`src/rtl/hazard_stall_ctrl.sv`:
```
// Stall/flush controller for the 5-stage core. It resolves the hazards the
// forwarding unit cannot: load-use dependencies, taken branches/jumps, and
// multi-cycle MDU ops holding EX. It also counts stall cycles and flush events.
//
// There is no valid/ready handshake on this block. mdu_start_E is sampled as
// a level whenever the FSM is IDLE, and it is ignored while BUSY. mdu_done is
// a single-cycle pulse on the last EX cycle of the op.
module hazard_stall_ctrl #(
    parameter int MDU_LATENCY = 4,
    parameter int CNT_W       = 32
) (
    input  logic             clk,
    input  logic             rst,
    input  logic [4:0]       rs1_D,
    input  logic [4:0]       rs2_D,
    input  logic [4:0]       RD_E,
    input  logic             MemReadE,
    input  logic             PCSrcE,
    input  logic             mdu_start_E,
    input  logic             perf_clr,
    output logic             StallF,
    output logic             StallD,
    output logic             StallE,
    output logic             FlushD,
    output logic             FlushE,
    output logic             FlushM,
    output logic             mdu_busy,
    output logic             mdu_done,
    output logic [CNT_W-1:0] stall_cycles,
    output logic [CNT_W-1:0] flush_events,
    output logic             state_dbg
);

    localparam int CW     = $clog2(MDU_LATENCY) + 1;
    // The start cycle and the final (done) cycle are not counted by cnt,
    // so the remaining BUSY stall cycles number MDU_LATENCY-2.
    localparam int LOAD_I = (MDU_LATENCY >= 2) ? MDU_LATENCY - 2 : 0;
    localparam logic [CW-1:0] CNT_LOAD = CW'(LOAD_I);

    typedef enum logic {
        IDLE = 1'b0,
        BUSY = 1'b1
    } state_t;

    state_t        state, state_n;
    logic [CW-1:0] cnt, cnt_n;
    logic          lw_hz;
    logic          stall_f, stall_d, stall_e;
    logic          flush_d, flush_e, flush_m;
    logic          done;

    assign lw_hz = MemReadE & (RD_E != 5'd0) & ((RD_E == rs1_D) | (RD_E == rs2_D));

    // State and MDU down-counter registers.
    always_ff @(posedge clk or negedge rst) begin
        if (!rst) begin
            state <= IDLE;
            cnt   <= '0;
        end else begin
            state <= state_n;
            cnt   <= cnt_n;
        end
    end

    // Next state and raw hazard controls. Precedence is BUSY, then a taken
    // branch, then MDU start, then load-use.
    always_comb begin
        state_n = state;
        cnt_n   = cnt;
        stall_f = 1'b0;
        stall_d = 1'b0;
        stall_e = 1'b0;
        flush_d = 1'b0;
        flush_e = 1'b0;
        flush_m = 1'b0;
        done    = 1'b0;
        case (state)
            IDLE: begin
                if (PCSrcE) begin
                    flush_d = 1'b1;
                    flush_e = 1'b1;
                end else if (mdu_start_E) begin
                    if (MDU_LATENCY == 1) begin
                        done = 1'b1;
                    end else begin
                        stall_f = 1'b1;
                        stall_d = 1'b1;
                        stall_e = 1'b1;
                        flush_m = 1'b1;
                        state_n = BUSY;
                        cnt_n   = CNT_LOAD;
                    end
                end else if (lw_hz) begin
                    stall_f = 1'b1;
                    stall_d = 1'b1;
                    flush_e = 1'b1;
                end
            end
            BUSY: begin
                if (cnt != '0) begin
                    stall_f = 1'b1;
                    stall_d = 1'b1;
                    stall_e = 1'b1;
                    flush_m = 1'b1;
                    cnt_n   = cnt - CW'(1);
                end else begin
                    done    = 1'b1;
                    state_n = IDLE;
                end
            end
            default: begin
                state_n = IDLE;
                cnt_n   = '0;
            end
        endcase
    end

    // Every output is held low while reset is asserted, including the
    // combinational ones.
    assign StallF    = rst & stall_f;
    assign StallD    = rst & stall_d;
    assign StallE    = rst & stall_e;
    assign FlushD    = rst & flush_d;
    assign FlushE    = rst & flush_e;
    assign FlushM    = rst & flush_m;
    assign mdu_done  = rst & done;
    assign mdu_busy  = rst & (state == BUSY);
    assign state_dbg = rst & state;

    // Saturating performance counters; a clear wins over an increment.
    always_ff @(posedge clk or negedge rst) begin
        if (!rst) begin
            stall_cycles <= '0;
            flush_events <= '0;
        end else if (perf_clr) begin
            stall_cycles <= '0;
            flush_events <= '0;
        end else begin
            if (StallD && (stall_cycles != '1)) stall_cycles <= stall_cycles + CNT_W'(1);
            if (FlushD && (flush_events != '1)) flush_events <= flush_events + CNT_W'(1);
        end
    end

    // The MDU op owns EX while BUSY, so a taken branch there is illegal.
    a_no_branch_in_busy: assert property (
        @(posedge clk) disable iff (!rst) (state == BUSY) |-> !PCSrcE
    );

endmodule
```
`config.mk`:
```
export PLATFORM = asap7
export DESIGN_NAME = hazard_stall_ctrl
export DESIGN_NICKNAME = d
export VERILOG_FILES = /design/src/rtl/hazard_stall_ctrl.sv
export SDC_FILE = /design/constraint.sdc
export NUM_CORES = 1
export LEC_CHECK = 0
export BUFFER_PORTS_ARGS = -buffer_cell BUFx2_ASAP7_75t_R
export CORE_ASPECT_RATIO = 1.75
export CORE_MARGIN = 2.5
export CORE_UTILIZATION = 51
export CORNER = TC
export DETAILED_ROUTE_END_ITERATION = 8
export HOLD_SLACK_MARGIN = 8.0
export PLACE_DENSITY = 0.9
export SLEW_MARGIN = 25
export SYNTH_ARGS = -nofsm -noshare
export SYNTH_HDL_FRONTEND = slang
export SYNTH_SLANG_ARGS = --single-unit
```
`constraint.sdc`:
```
# times in ps, capacitances in fF
create_clock -name clk -period 350 [get_ports clk]
set_clock_uncertainty 15 [all_clocks]
set_input_delay 17.5 -clock clk [delete_from_list [all_inputs] [get_ports clk]]
set_output_delay 17.5 -clock clk [all_outputs]
set_load 5 [all_outputs]
```
### After elaboration in Yosys (flattened, before gate mapping)

Index checks and enable logic that the tools add are counted.

* $add $sub $neg: 3
* equal/unequal tests: 7
* muxes and demuxes: 23
* bitwise gates (word level): 10
* reductions and logical operators: 7

Operator list (number)
* $mux 32: 4
* $add 32x1->32 const B: 2
* $ne 32x32->1 const B: 2
* $mux 1: 13
* $eq 5x5->1: 2
* $mux 3: 3
* $and 1x1->1: 8
* $pmux 3 s2: 1
* $reduce_bool 5->1: 1
* $ne 2x2->1 const B: 2
* $pmux 1 s2: 2
* $reduce_bool 2->1: 2
* $reduce_and 3->1: 1
* $reduce_bool 3->1: 1
* $sub 3x1->3 const B: 1
* $logic_and 1x1->1: 2
* $ne 2x1->1 const B: 1
* $not 1->1: 1
* $or 1x1->1: 1

* register bits after elaboration: 68
* output and inout port bits: 73

### Depth between registers and ports, before layout

Gate-level depths: netlist (run 1).

* depth after elaboration: 11
* mapped depth: 8
* mapped depth without buffers: 6

### Worst setup path before layout (run 1)

OpenSTA, ideal clock, no wires.

* kind: register to register
* start: reg stall_cycles[0]
* end: reg stall_cycles[29]
* arrival time: 321.1 ps
* data required time: 310.8 ps
* slack: -10.3 ps
* stages on the path, launching flop included: 7
* path buffers: 0
* clock period less this slack: 360.3 ps
* path through: DFFASRHQNx1 OR5x1 OR3x2 OR3x1 OR4x1 OR3x1 AOI21x1

* longest elaborated chain between the ends: 3
* elaborated cells on any way between the ends: 6
* those cells by class: 1 x add/sub; 1 x eq/ne; 2 x mux; 2 x reduce/logical

RTL lines
* from (decl): RTL line 29 `output logic [CNT_W-1:0] stall_cycles,`
* from (signal assigned): RTL line 139 `if (StallD && (stall_cycles != '1)) stall_cycles <= stall_cycles + CNT_W'(1);`
* $add 32x1->32 / $ne 32x32->1 (equally long branches): RTL line 139
* $mux 32 / $logic_and 1x1->1 (equally long branches): RTL line 139
* $mux 32 / $reduce_bool 2->1 (equally long branches)

Parallel ways exist; a longest one is shown, timed or not. The select of a mux whose other input is x is not followed.
A chain may end at the register's enable or synchronous reset.

### Final worst setup path (run 1)

* start: reg flush_events[10]
* end: reg flush_events[17]

* longest elaborated chain between the ends: 3
* elaborated cells on any way between the ends: 6
* those cells by class: 1 x add/sub; 1 x eq/ne; 2 x mux; 2 x reduce/logical

RTL lines
* from (decl): RTL line 30 `output logic [CNT_W-1:0] flush_events,`
* from (signal assigned): RTL line 140 `if (FlushD && (flush_events != '1)) flush_events <= flush_events + CNT_W'(1);`
* $add 32x1->32 / $ne 32x32->1 (equally long branches): RTL line 140
* $mux 32 / $logic_and 1x1->1 (equally long branches): RTL line 140
* $mux 32 / $reduce_bool 2->1 (equally long branches)

Parallel ways exist; a longest one is shown, timed or not. The select of a mux whose other input is x is not followed.

==> results of run 1 <==
==> metal layers <==
metal / up-vias / GRT usage, % / part of all wire [%]
M7: - / 0 / 0
M6: 0 / 0 / 0
M5: 0 / 1.87 / 3.2
M4: 51 / 3.80 / 13
M3: 308 / 16.2 / 55
M2: 2556 / 11.9 / 28
M1: 1795 / - / -
==> how the worst max path moves through the flow <==
| stage | end |
|---|---|
| 6_report | flush_events[17] |
| 5_1_grt | stall_cycles[18] |
| 4_1_cts | stall_cycles[27] |
| 3_5_place_dp | stall_cycles[14] |
| 3_3_place_gp | stall_cycles[13] |
| 2_1_floorplan | stall_cycles[29] |
==> through the flow <==
stage,setup WS [ps],setup TNS [ps]
after floorplan,-10.3,-50.9
final,6.03,0
after global placement,9.76,0
after CTS,2.99,0
after global routing,-1.10,-1.15
after detailed placement,2.03,0
==> tightest hold or removal path, delay by kind of cell <==
family   cells  cell delay (ps)
buf+inv      3              103
==> logic make-up (layout without fill, tap and decap cells) <==
kind of cell | after synthesis | count (layout)
other | 1 | 68
AND/OR/NAND/NOR | 167 | 167
flip-flops | 68 | 68
AO/OA/AOI/OAI | 66 | 66
buffers and inverters | 92 | 252
XOR/XNOR | 24 | 24
==> state kept, by name (all words and copies together), names as in the netlist <==
signal,cells
stall_cycles,32
cnt,3
flush_events,32
state,1
==> synthesized netlist by cell type, types with 11 or more instances <==
library cell   n  area, um^2
AND3x1        30        2.62
NOR2x1        11       0.962
OAI21x1       14        1.63
INVx1         75        3.28
OR2x2         12        1.05
OR3x1         30        2.62
BUFx2         12       0.875
AO21x1        14        1.22
OR4x1         25        2.55
DFFASRHQNx1   68        25.8
XNOR2x2       14        2.25
NAND2x1       13        1.14
AND2x2        19        1.66
==> repair_timing <==
item / CTS / global route
setup buffers: 1 / 1
pin swaps: 0 / 2
gates resized for setup: 0 / 3
endpoints found under the hold margin: 88 / 0
setup endpoints to repair: 3 / 12
hold buffers: 9 / 0
==> power groups by stage <==
stage	Clock (mW)	Sequential [mW]	Combinational, mW
after floorplan	0	0.154	0.119
after global placement	0	0.153	0.152
after detailed placement	0	0.154	0.154
after CTS	0.165	0.148	0.161
after global routing	0.173	0.148	0.174
final	0.163	0.147	0.167
==> cells in the final DEF (no fill, tap or decap), types with 6 or more instances in the layout <==
master,n
AOI211x1,6
XOR2x2,10
NAND2x1,13
AO21x1,14
TIEHIx1,68
OA21x2,9
AND2x2,19
NOR2x1,11
OR3x1,30
DFFASRHQNx1,68
OR5x1,10
AND3x1,29
INVx1,75
BUFx2,103
OR4x1,25
OAI21x1,14
BUFx3,56
BUFx4,9
AOI21x1,7
XNOR2x2,14
OR2x2,12
OA211x2,8
==> cell type report <==
type,instances,area share (%)
Clock inverter,3,0.281
Tap cell,102,3.83
Multi-Input combinational cell,257,36.3
Inverter,75,4.22
Sequential cell,68,33.2
Clock buffer,13,1.99
Timing Repair Buffer,161,16.4
Tie cell,68,3.83
==> out/qor.txt, run 1 <==
OUTCOME
--------------------------------------------------------------------------------
Run status ........................................................ finished, violations left
Failing checks ....................................................  hold timing

CTS
--------------------------------------------------------------------------------
TritonCTS Buffers .................................................            9
Clock-pin slew on the worst setup and hold paths ..................        22 ps
Clock tree from TritonCTS .........................................        built
Clk Latency, worst-skew pair ......................................        62 ps
Clock Sink Count ..................................................           68
Maximum number of buffers from clock root to sink .................            2
Cell chosen for the clock root ....................................        BUFx4
Number of H-tree levels ...........................................            3

LAYOUT
--------------------------------------------------------------------------------
Final nets ........................................................          661
Syn-to-layout area delta ..........................................        32.3%
Total of fill cells in the finished design ........................          531
Fraction of final layout cells with drive strength greater than 1 .        40.0%
Register cell area after layout ...................................    25.8 um^2
Non-filler cells in the finished layout ...........................          747
Post-layout util ..................................................        70.1%
Multi-input combinational cell area ...............................    28.2 um^2
Number of antenna cells inserted ..................................            0
Area of all placed cells without fillers ..........................    77.7 um^2

STA
--------------------------------------------------------------------------------
Actual transition at the worst max-transition pin .................       257 ps
# setup viols final ...............................................            0
Slew HR ...........................................................        19.7%
Final hold violation count ........................................            5
Maximum frequency from static timing analysis .....................     2910 MHz
Shortest period the worst path allows .............................       344 ps
Final Hold Slack ..................................................     -2.21 ps
Crit share post-route .............................................        98.3%
Max Slew Vio Count ................................................            0
Setup repair after global routing missed its margin ...............          yes

SYNTHESIS
--------------------------------------------------------------------------------
Predominant post-synthesis flop cell ..............................  DFFASRHQNx1
Share of the synthesized area in compound gates (AO/OA/AOI/OAI) ...        14.0%
Adder-cell area share of the yosys netlist ........................           0%
Register bit total from synthesis .................................           68
Post-synth cell types .............................................           34
Number of instances in the synthesized netlist ....................          418
Simple-gate share of the synthesized area .........................        27.5%
Area of the mapped netlist ........................................    58.7 um^2
Dominant combinational cell family by area after synthesis ........ simple AND/OR/NAND/NOR gates
Async S/R FF share, synth .........................................         100%
Mean post-synth cell area .........................................   0.141 um^2
Proportion of synthesized chip area in sequential cells ...........        43.9%
Area share of xor/xnor cells in the synthesized design ............        6.55%
Number of warnings printed during yosys synthesis .................            1

PWR
--------------------------------------------------------------------------------
Internal power ....................................................     0.293 mW
Portion of total power attributed to the clock network ............        34.2%
Net switching power of the design .................................     0.184 mW
Fraction of power spent switching nets ............................        38.6%
Logic gate share of total power ...................................        35.0%
Ratio of total power to cell area ................................. 6140 mW/mm^2
Maximum vdd ir drop ...............................................      3240 uV
Overall power after layout ........................................     0.477 mW
Static power due to leakage .......................................      64.6 nW
Seq pwr share .....................................................        30.9%

ROUTE
--------------------------------------------------------------------------------
Total Routed Length ...............................................      1.45 mm
Final antenna-violating net count .................................            0
DR WL M3 ..........................................................       802 um
Amount of wire on M4 after detailed routing .......................       189 um
Via-to-Cell Ratio .................................................         6.31
Routed WL per cell ................................................      1.94 um
Number of iterations in the first detailed-routing pass ...........            4
M2 wire length ....................................................       410 um
Routed via count ..................................................         4710
DRC violations left ...............................................            0
Drt initial violations ............................................           95

DIE
--------------------------------------------------------------------------------
# rows ............................................................           51
Die H .............................................................      19.2 um
Initial cell density of the core ..................................        53.0%
Die area ..........................................................     252 um^2
CORE AREA .........................................................     111 um^2
Top-Level Pins ....................................................           94
Width of the chip .................................................      13.1 um

SETUP PATH
--------------------------------------------------------------------------------
Maximum fanout count along the critical path ......................           12
Path depth of the worst reg2reg path ..............................            7
Dominant delay contributor by cell family on the critical path .... simple AND/OR/NAND/NOR gates
Origin of the worst setup path .................................... flush_events[10]
Critical path class ............................................... flip-flop to flip-flop
Critical-path cell list ........................................... OR3x1 -> OR3x1 -> AO211x2 -> BUFx3 -> OR4x1 -> NAND2x1 -> AND3x1
Reg-to-Reg End .................................................... flush_events[17]
Cell occurring most often along the worst timing path .............        OR3x1
Element type at the critical path start ...........................    flip-flop
Worst endpoint required time ......................................       380 ps
Register-to-register setup slack ..................................         6 ps
Crit. End Element .................................................    flip-flop
Critical-path cell with the highest stage delay ...................  DFFASRHQNx1
Data arrival time at the worst-slack endpoint .....................       374 ps
Critical path depth in cells ......................................            7
Startpoint of the worst-slack reg-to-reg timing path .............. flush_events[10]
Delay contributed by the slowest stage of the critical path .......        69 ps
Count of buffer and inverter cells on the critical path ...........            1

GLOBAL ROUTE
--------------------------------------------------------------------------------
Number of global-route vias before repair .........................         4676
Global-route wire length before repair ............................      2.30 mm
Pin count of the biggest net entering global routing ..............           73
Grt ovf ...........................................................            0
Combined global-route utilization of all metal layers .............        7.00%

PLACE
--------------------------------------------------------------------------------
Half-perimeter wire length of the detailed placement result .......      1.17 mm
Placed cells ......................................................          720
Placed cell area ..................................................    75.0 um^2
Routability Congestion ............................................        0.553
Number of port buffers ............................................           93

FLOW RUN
--------------------------------------------------------------------------------
Number of maximum-capacitance violations ..........................            0

WORST HOLD PATH
--------------------------------------------------------------------------------
Worst hold-check path type ........................................ primary input to asynchronous set/reset pin

(Power assumes the default switching activity.)
==> run 2: changes to the inputs <==
--- a/config.mk
+++ b/config.mk
@@ -13,6 +13,7 @@
 export DETAILED_ROUTE_END_ITERATION = 8
 export HOLD_SLACK_MARGIN = 8.0
 export PLACE_DENSITY = 0.9
+export REMOVE_ABC_BUFFERS = 1
 export SLEW_MARGIN = 25
 export SYNTH_ARGS = -nofsm -noshare
 export SYNTH_HDL_FRONTEND = slang
==> run 2 against run 1 <==
  * The flow finishes with violations (setup timing)
  * Routed wire length is 3.6% higher
  * Non-clock buffer count grew 10
  * Total power up 4.2%
==> out/qor.txt, run 2 (synthesis gave the netlist of run 1 again) <==
OUTCOME
--------------------------------------------------------------------------------
Run status ........................................................ finished, violations left
Failing checks .................................................... setup timing

PLACE
--------------------------------------------------------------------------------
Pre-CTS worst setup slack .........................................    -0.557 ps
Routability Congestion ............................................        0.585
Number of port buffers ............................................           93
Half-perimeter wire length of the detailed placement result .......      1.17 mm
Placed cell area ..................................................    75.3 um^2

PWR
--------------------------------------------------------------------------------
Maximum vdd ir drop ...............................................      2280 uV
Internal power ....................................................     0.300 mW
Ratio of total power to cell area ................................. 6300 mW/mm^2
Static power due to leakage .......................................      66.2 nW
Portion of total power attributed to the clock network ............        34.3%
Seq pwr share .....................................................        29.8%
Fraction of power spent switching nets ............................        39.8%
Net switching power of the design .................................     0.198 mW
Logic gate share of total power ...................................        36.0%

SETUP PATH
--------------------------------------------------------------------------------
Critical path class ............................................... flip-flop to flip-flop
Delay contributed by the slowest stage of the critical path .......        64 ps
Path depth of the worst reg2reg path ..............................            7
Worst setup endpoint .............................................. stall_cycles[6]
Reg-to-Reg End .................................................... stall_cycles[6]
Worst endpoint required time ......................................       391 ps
Element type at the critical path start ...........................    flip-flop
Origin of the worst setup path .................................... stall_cycles[28]
Data arrival time at the worst-slack endpoint .....................       391 ps
Startpoint of the worst-slack reg-to-reg timing path .............. stall_cycles[28]
Critical-path cell list ........................................... OR4x1 -> OR5x1 -> OR3x2 -> AND3x4 -> BUFx6f -> AO21x1 -> OA211x2
Critical-path cell with the highest stage delay ...................  DFFASRHQNx1
Maximum fanout count along the critical path ......................            9
Register-to-register setup slack ..................................      -0.3 ps
Crit. End Element .................................................    flip-flop

ROUTE
--------------------------------------------------------------------------------
Via-to-Cell Ratio .................................................         6.39
DRC violations left ...............................................            0
Drt initial violations ............................................          157
DR WL M3 ..........................................................       814 um
Amount of wire on M4 after detailed routing .......................       201 um
Routed via count ..................................................         4847
Number of iterations in the first detailed-routing pass ...........            4
Final antenna-violating net count .................................            0
Routed WL per cell ................................................      1.98 um
M2 wire length ....................................................       427 um
Total Routed Length ...............................................      1.50 mm

CTS
--------------------------------------------------------------------------------
TritonCTS Buffers .................................................            9
Cell chosen for the clock root ....................................        BUFx4
Number of H-tree levels ...........................................            3
Clk Latency, worst-skew pair ......................................        63 ps
Maximum number of buffers from clock root to sink .................            2
Clock-pin slew on the worst setup and hold paths ..................        22 ps
Clock tree from TritonCTS .........................................        built
Clock Sink Count ..................................................           68

STA
--------------------------------------------------------------------------------
Worst setup slack after layout ....................................    -0.330 ps
Crit share post-route .............................................         100%
Actual transition at the worst max-transition pin .................       138 ps
Final Hold Slack ..................................................      15.7 ps
Slew HR ...........................................................        57.0%
Maximum frequency from static timing analysis .....................     2850 MHz
Final hold violation count ........................................            0
Setup repair after global routing missed its margin ...............          yes
Post-Route Setup TNS ..............................................    -0.330 ps
# setup viols final ...............................................            1
Shortest period the worst path allows .............................       350 ps
Max Slew Vio Count ................................................            0

LAYOUT
--------------------------------------------------------------------------------
Fraction of final layout cells with drive strength greater than 1 .        40.9%
Register cell area after layout ...................................    25.8 um^2
Top library cells by usage in the layout, fill and taps aside ..... BUFx2 (106), INVx1 (75), DFFASRHQNx1 (68), TIEHIx1 (68), BUFx3 (63)
Syn-to-layout area delta ..........................................        34.4%
Total of fill cells in the finished design ........................          521
Most common library cell in the layout ignoring fill and taps .....        BUFx2
Area of all placed cells without fillers ..........................    79.0 um^2
Multi-input combinational cell area ...............................    28.6 um^2
Final nets ........................................................          672
Largest registers ................................................. flush_events x32, stall_cycles x32, cnt x3
Post-layout util ..................................................        71.3%
Number of antenna cells inserted ..................................            0

DIE
--------------------------------------------------------------------------------
CORE AREA .........................................................     111 um^2
Width of the chip .................................................      13.1 um
Top-Level Pins ....................................................           94
# rows ............................................................           51
Die area ..........................................................     252 um^2
Die H .............................................................      19.2 um
Initial cell density of the core ..................................        53.0%

GLOBAL ROUTE
--------------------------------------------------------------------------------
Grt ovf ...........................................................            0
Combined global-route utilization of all metal layers .............        7.03%
Number of global-route vias before repair .........................         4656
Global-route wire length before repair ............................      2.31 mm
Pin count of the biggest net entering global routing ..............           49

WORST HOLD PATH
--------------------------------------------------------------------------------
Worst hold-check path type ........................................ primary input to asynchronous set/reset pin

FLOW RUN
--------------------------------------------------------------------------------
Number of maximum-capacitance violations ..........................            0

==> run 2: cell types whose count changed in the layout (fill, tap and decap cells not counted), moves of 2 or more <==
cell / change
INVx5: +2
AND3x2: -2
BUFx2: +3
INVx3: -2
BUFx3: +7
==> run 2: how the worst min path moves through the flow <==
stage | cells after the start | endpoint | start
after floorplan | 0 | cnt[0] | rst
after global placement | 2 | state | rst
after detailed placement | 2 | state | rst
after CTS | 6 | cnt[2] | PCSrcE
after global routing | 6 | flush_events[30] | rst
final | 6 | flush_events[30] | rst
==> run 2: critical path: cells and delay by family, from the launching register on <==
family	cells	cell delay, ps
AO/OA/AOI/OAI	2	58
flip-flops	1	64
buffers and inverters	1	24
AND/OR/NAND/NOR	4	182
==> run 2: repair_timing <==
action	4_1_cts	5_1_grt
setup buffers	0	5
resized for setup	0	2
cloned	0	1
hold buffers	13	0
pin swaps	1	2
setup endpoints to repair	1	11
endpoints found under the hold margin	88	0
==> run 2: cell type report <==
| type | count | share of cell area (%) |
|---|---|---|
| multi-input combinational | 258 | 36.2 |
| sequential | 68 | 32.6 |
| timing repair buffer | 171 | 17.1 |
| clock buffer | 12 | 1.87 |
| clock inverter | 4 | 0.462 |
| tie | 68 | 3.77 |
| inverter | 75 | 4.16 |
| tap | 102 | 3.77 |
==> run 2: routing by layer <==
layer	global-route usage (%)	vias to the layer above	part of all wire (%)
M7	0	-	0
M6	0	0	0
M5	2.25	0	3.9
M4	3.34	65	13
M3	16.0	398	54
M2	12.4	2565	28
M1	-	1819	-
==> run 2: power groups by stage <==
stage	Sequential [mW]	Combinational [mW]	Clock, mW
2_1_floorplan	0.159	0.0988	0
3_3_place_gp	0.152	0.161	0
3_5_place_dp	0.152	0.164	0
4_1_cts	0.148	0.170	0.171
5_1_grt	0.149	0.186	0.179
6_report	0.148	0.179	0.171
==> run 2: stage by stage <==
step | std cells | power [mW]
floorplan | 468 | 0.258
global placement | 723 | 0.313
detailed placement | 723 | 0.316
CTS | 752 | 0.489
global route | 758 | 0.514
finish | 758 | 0.498
==> run 3: changes to the inputs <==
--- a/config.mk
+++ b/config.mk
@@ -10,6 +10,7 @@
 export CORE_MARGIN = 2.5
 export CORE_UTILIZATION = 51
 export CORNER = TC
+export CTS_BUF_LIST = BUFx16f_ASAP7_75t_R
 export DETAILED_ROUTE_END_ITERATION = 8
 export HOLD_SLACK_MARGIN = 8.0
 export PLACE_DENSITY = 0.9
==> run 3 against run 2 <==
  * The run still ends with setup timing unresolved
  * Routed wire length rose by 2.3%
  * Register-to-register slack got worse by 3 ps
  * Clock power rose by 71%
  * Sequential cell count did not move
  * Non-clock buffer count fell by 11
  * Utilization rose by 0.62 points
  * Combinational power fell by 3%
  * Worst setup slack got worse by 3.1 ps
  * Sequential share of layout area fell by 0.28 points
  * Largest cell class unchanged
  * Highest routed layer unchanged
==> out/qor.txt, run 3 (synthesis gave the netlist of run 1 again) <==
OUTCOME
--------------------------------------------------------------------------------
Run status ........................................................ finished, violations left
Failing checks .................................................... setup timing

LAYOUT
--------------------------------------------------------------------------------
Register cell area after layout ...................................    25.8 um^2
Area of all placed cells without fillers ..........................    79.6 um^2
Non-filler cells in the finished layout ...........................          747
Total of fill cells in the finished design ........................          506
Largest registers ................................................. flush_events x32, stall_cycles x32, cnt x3
Syn-to-layout area delta ..........................................        35.6%
Post-layout util ..................................................        71.9%
Final nets ........................................................          661
Number of antenna cells inserted ..................................            0
Fraction of final layout cells with drive strength greater than 1 .        39.7%
Multi-input combinational cell area ...............................    28.4 um^2
Most common library cell in the layout ignoring fill and taps .....        BUFx2
Top library cells by usage in the layout, fill and taps aside ..... BUFx2 (97), INVx1 (75), DFFASRHQNx1 (68), TIEHIx1 (68), BUFx3 (60)

STA
--------------------------------------------------------------------------------
Post-Route Setup TNS ..............................................     -3.45 ps
Shortest period the worst path allows .............................       353 ps
Maximum frequency from static timing analysis .....................     2830 MHz
# setup viols final ...............................................            1
Max Slew Vio Count ................................................            0
Slew HR ...........................................................        60.0%
Final hold violation count ........................................            0
Worst setup slack after layout ....................................     -3.45 ps
Final Hold Slack ..................................................      9.12 ps
Crit share post-route .............................................         101%
Actual transition at the worst max-transition pin .................       128 ps
Setup repair after global routing missed its margin ...............          yes

SETUP PATH
--------------------------------------------------------------------------------
Maximum fanout count along the critical path ......................           10
Worst endpoint required time ......................................       374 ps
Reg-to-Reg End .................................................... stall_cycles[6]
Worst setup endpoint .............................................. stall_cycles[6]
Origin of the worst setup path .................................... stall_cycles[0]
Critical-path cell with the highest stage delay ...................  DFFASRHQNx1
Path depth of the worst reg2reg path ..............................            7
Delay contributed by the slowest stage of the critical path .......        61 ps
Critical-path cell list ........................................... OR5x1 -> OR3x2 -> OR3x2 -> AND3x4 -> BUFx6f -> AO21x1 -> OA211x2
Startpoint of the worst-slack reg-to-reg timing path .............. stall_cycles[0]
Element type at the critical path start ...........................    flip-flop
Critical path class ............................................... flip-flop to flip-flop
Crit. End Element .................................................    flip-flop
Register-to-register setup slack ..................................        -3 ps
Critical path depth in cells ......................................            7
Count of buffer and inverter cells on the critical path ...........            1
Data arrival time at the worst-slack endpoint .....................       377 ps
Dominant delay contributor by cell family on the critical path .... simple AND/OR/NAND/NOR gates
Cell occurring most often along the worst timing path .............        OR3x2

DIE
--------------------------------------------------------------------------------
Initial cell density of the core ..................................        53.0%
Die area ..........................................................     252 um^2
Width of the chip .................................................      13.1 um
Die H .............................................................      19.2 um
CORE AREA .........................................................     111 um^2
Top-Level Pins ....................................................           94
# rows ............................................................           51

GLOBAL ROUTE
--------------------------------------------------------------------------------
Number of global-route vias before repair .........................         4641
Pin count of the biggest net entering global routing ..............           49
Grt ovf ...........................................................            0
Combined global-route utilization of all metal layers .............        7.13%
Global-route wire length before repair ............................      2.35 mm

FLOW RUN
--------------------------------------------------------------------------------
Number of maximum-capacitance violations ..........................            0

CTS
--------------------------------------------------------------------------------
Clk Latency, worst-skew pair ......................................        48 ps
Clock-pin slew on the worst setup and hold paths ..................        12 ps
Clock Sink Count ..................................................           68
Cell chosen for the clock root ....................................      BUFx16f
Clock tree from TritonCTS .........................................        built
Number of H-tree levels ...........................................            3
TritonCTS Buffers .................................................            9
Maximum number of buffers from clock root to sink .................            2

PWR
--------------------------------------------------------------------------------
Static power due to leakage .......................................      68.3 nW
Overall power after layout ........................................     0.616 mW
Maximum vdd ir drop ...............................................      3530 uV
Ratio of total power to cell area ................................. 7730 mW/mm^2

WORST HOLD PATH
--------------------------------------------------------------------------------
Worst hold-check path type ........................................ primary input to asynchronous set/reset pin

ROUTE
--------------------------------------------------------------------------------
Number of iterations in the first detailed-routing pass ...........            4
Drt initial violations ............................................          143
Routed WL per cell ................................................      2.06 um
Via-to-Cell Ratio .................................................         6.46
Routed via count ..................................................         4822
Final antenna-violating net count .................................            0
Total Routed Length ...............................................      1.54 mm
DRC violations left ...............................................            0

PLACE
--------------------------------------------------------------------------------
Placed cells ......................................................          723
Pre-CTS worst setup slack .........................................    -0.557 ps
Number of port buffers ............................................           93
Half-perimeter wire length of the detailed placement result .......      1.17 mm
Routability Congestion ............................................        0.585
Placed cell area ..................................................    75.3 um^2

[run 3: final cells by class]
type / instances / area share [%]
multi-input cells: 258 / 35.7
flip-flops and latches: 68 / 32.4
repair buffers: 160 / 16.0
inverters: 75 / 4.12
well taps: 102 / 3.73
tie cells: 68 / 3.73
clock buffers: 9 / 3.63
clock inverters: 7 / 0.677
[run 3: routing by layer]
| metal | GRT usage (%) | up-vias | wire length [um] |
|---|---|---|---|
| M1 | - | 1798 | - |
| M2 | 12.4 | 2559 | 419 |
| M3 | 16.2 | 391 | 832 |
| M4 | 3.48 | 74 | 210 |
| M5 | 2.44 | 0 | 74 |
| M6 | 0 | 0 | 0 |
| M7 | 0 | - | 0 |
[run 3: how the worst min path moves through the flow]
stage | endpoint | cells after the start
after floorplan | cnt[0] | 0
after global placement | state | 2
after detailed placement | state | 2
after CTS | cnt[1] | 3
after global routing | state | 3
final | flush_events[23] | 3
[run 3: timing repair]
action,CTS,global route
endpoints found under the hold margin,78,0
hold buffers,4,0
gates resized for setup,0,2
setup buffers,0,3
setup endpoints to repair,0,12
[run 3: worst reg2reg max path: stages (launching register included)]
cell         delay (ps)
DFFASRHQNx1          61
OR5x1                55
OR3x2                43
OR3x2                49
AND3x4               41
BUFx6f               26
AO21x1               21
OA211x2              35
[run 3: power breakdown]
| part | leakage (nW) | total [mW] | switching [mW] | internal [mW] |
|---|---|---|---|---|
| Sequential | 9.65 | 0.150 | 0.00672 | 0.143 |
| Clock | 5.19 | 0.293 | 0.110 | 0.184 |
| Combinational | 53.5 | 0.173 | 0.102 | 0.0710 |
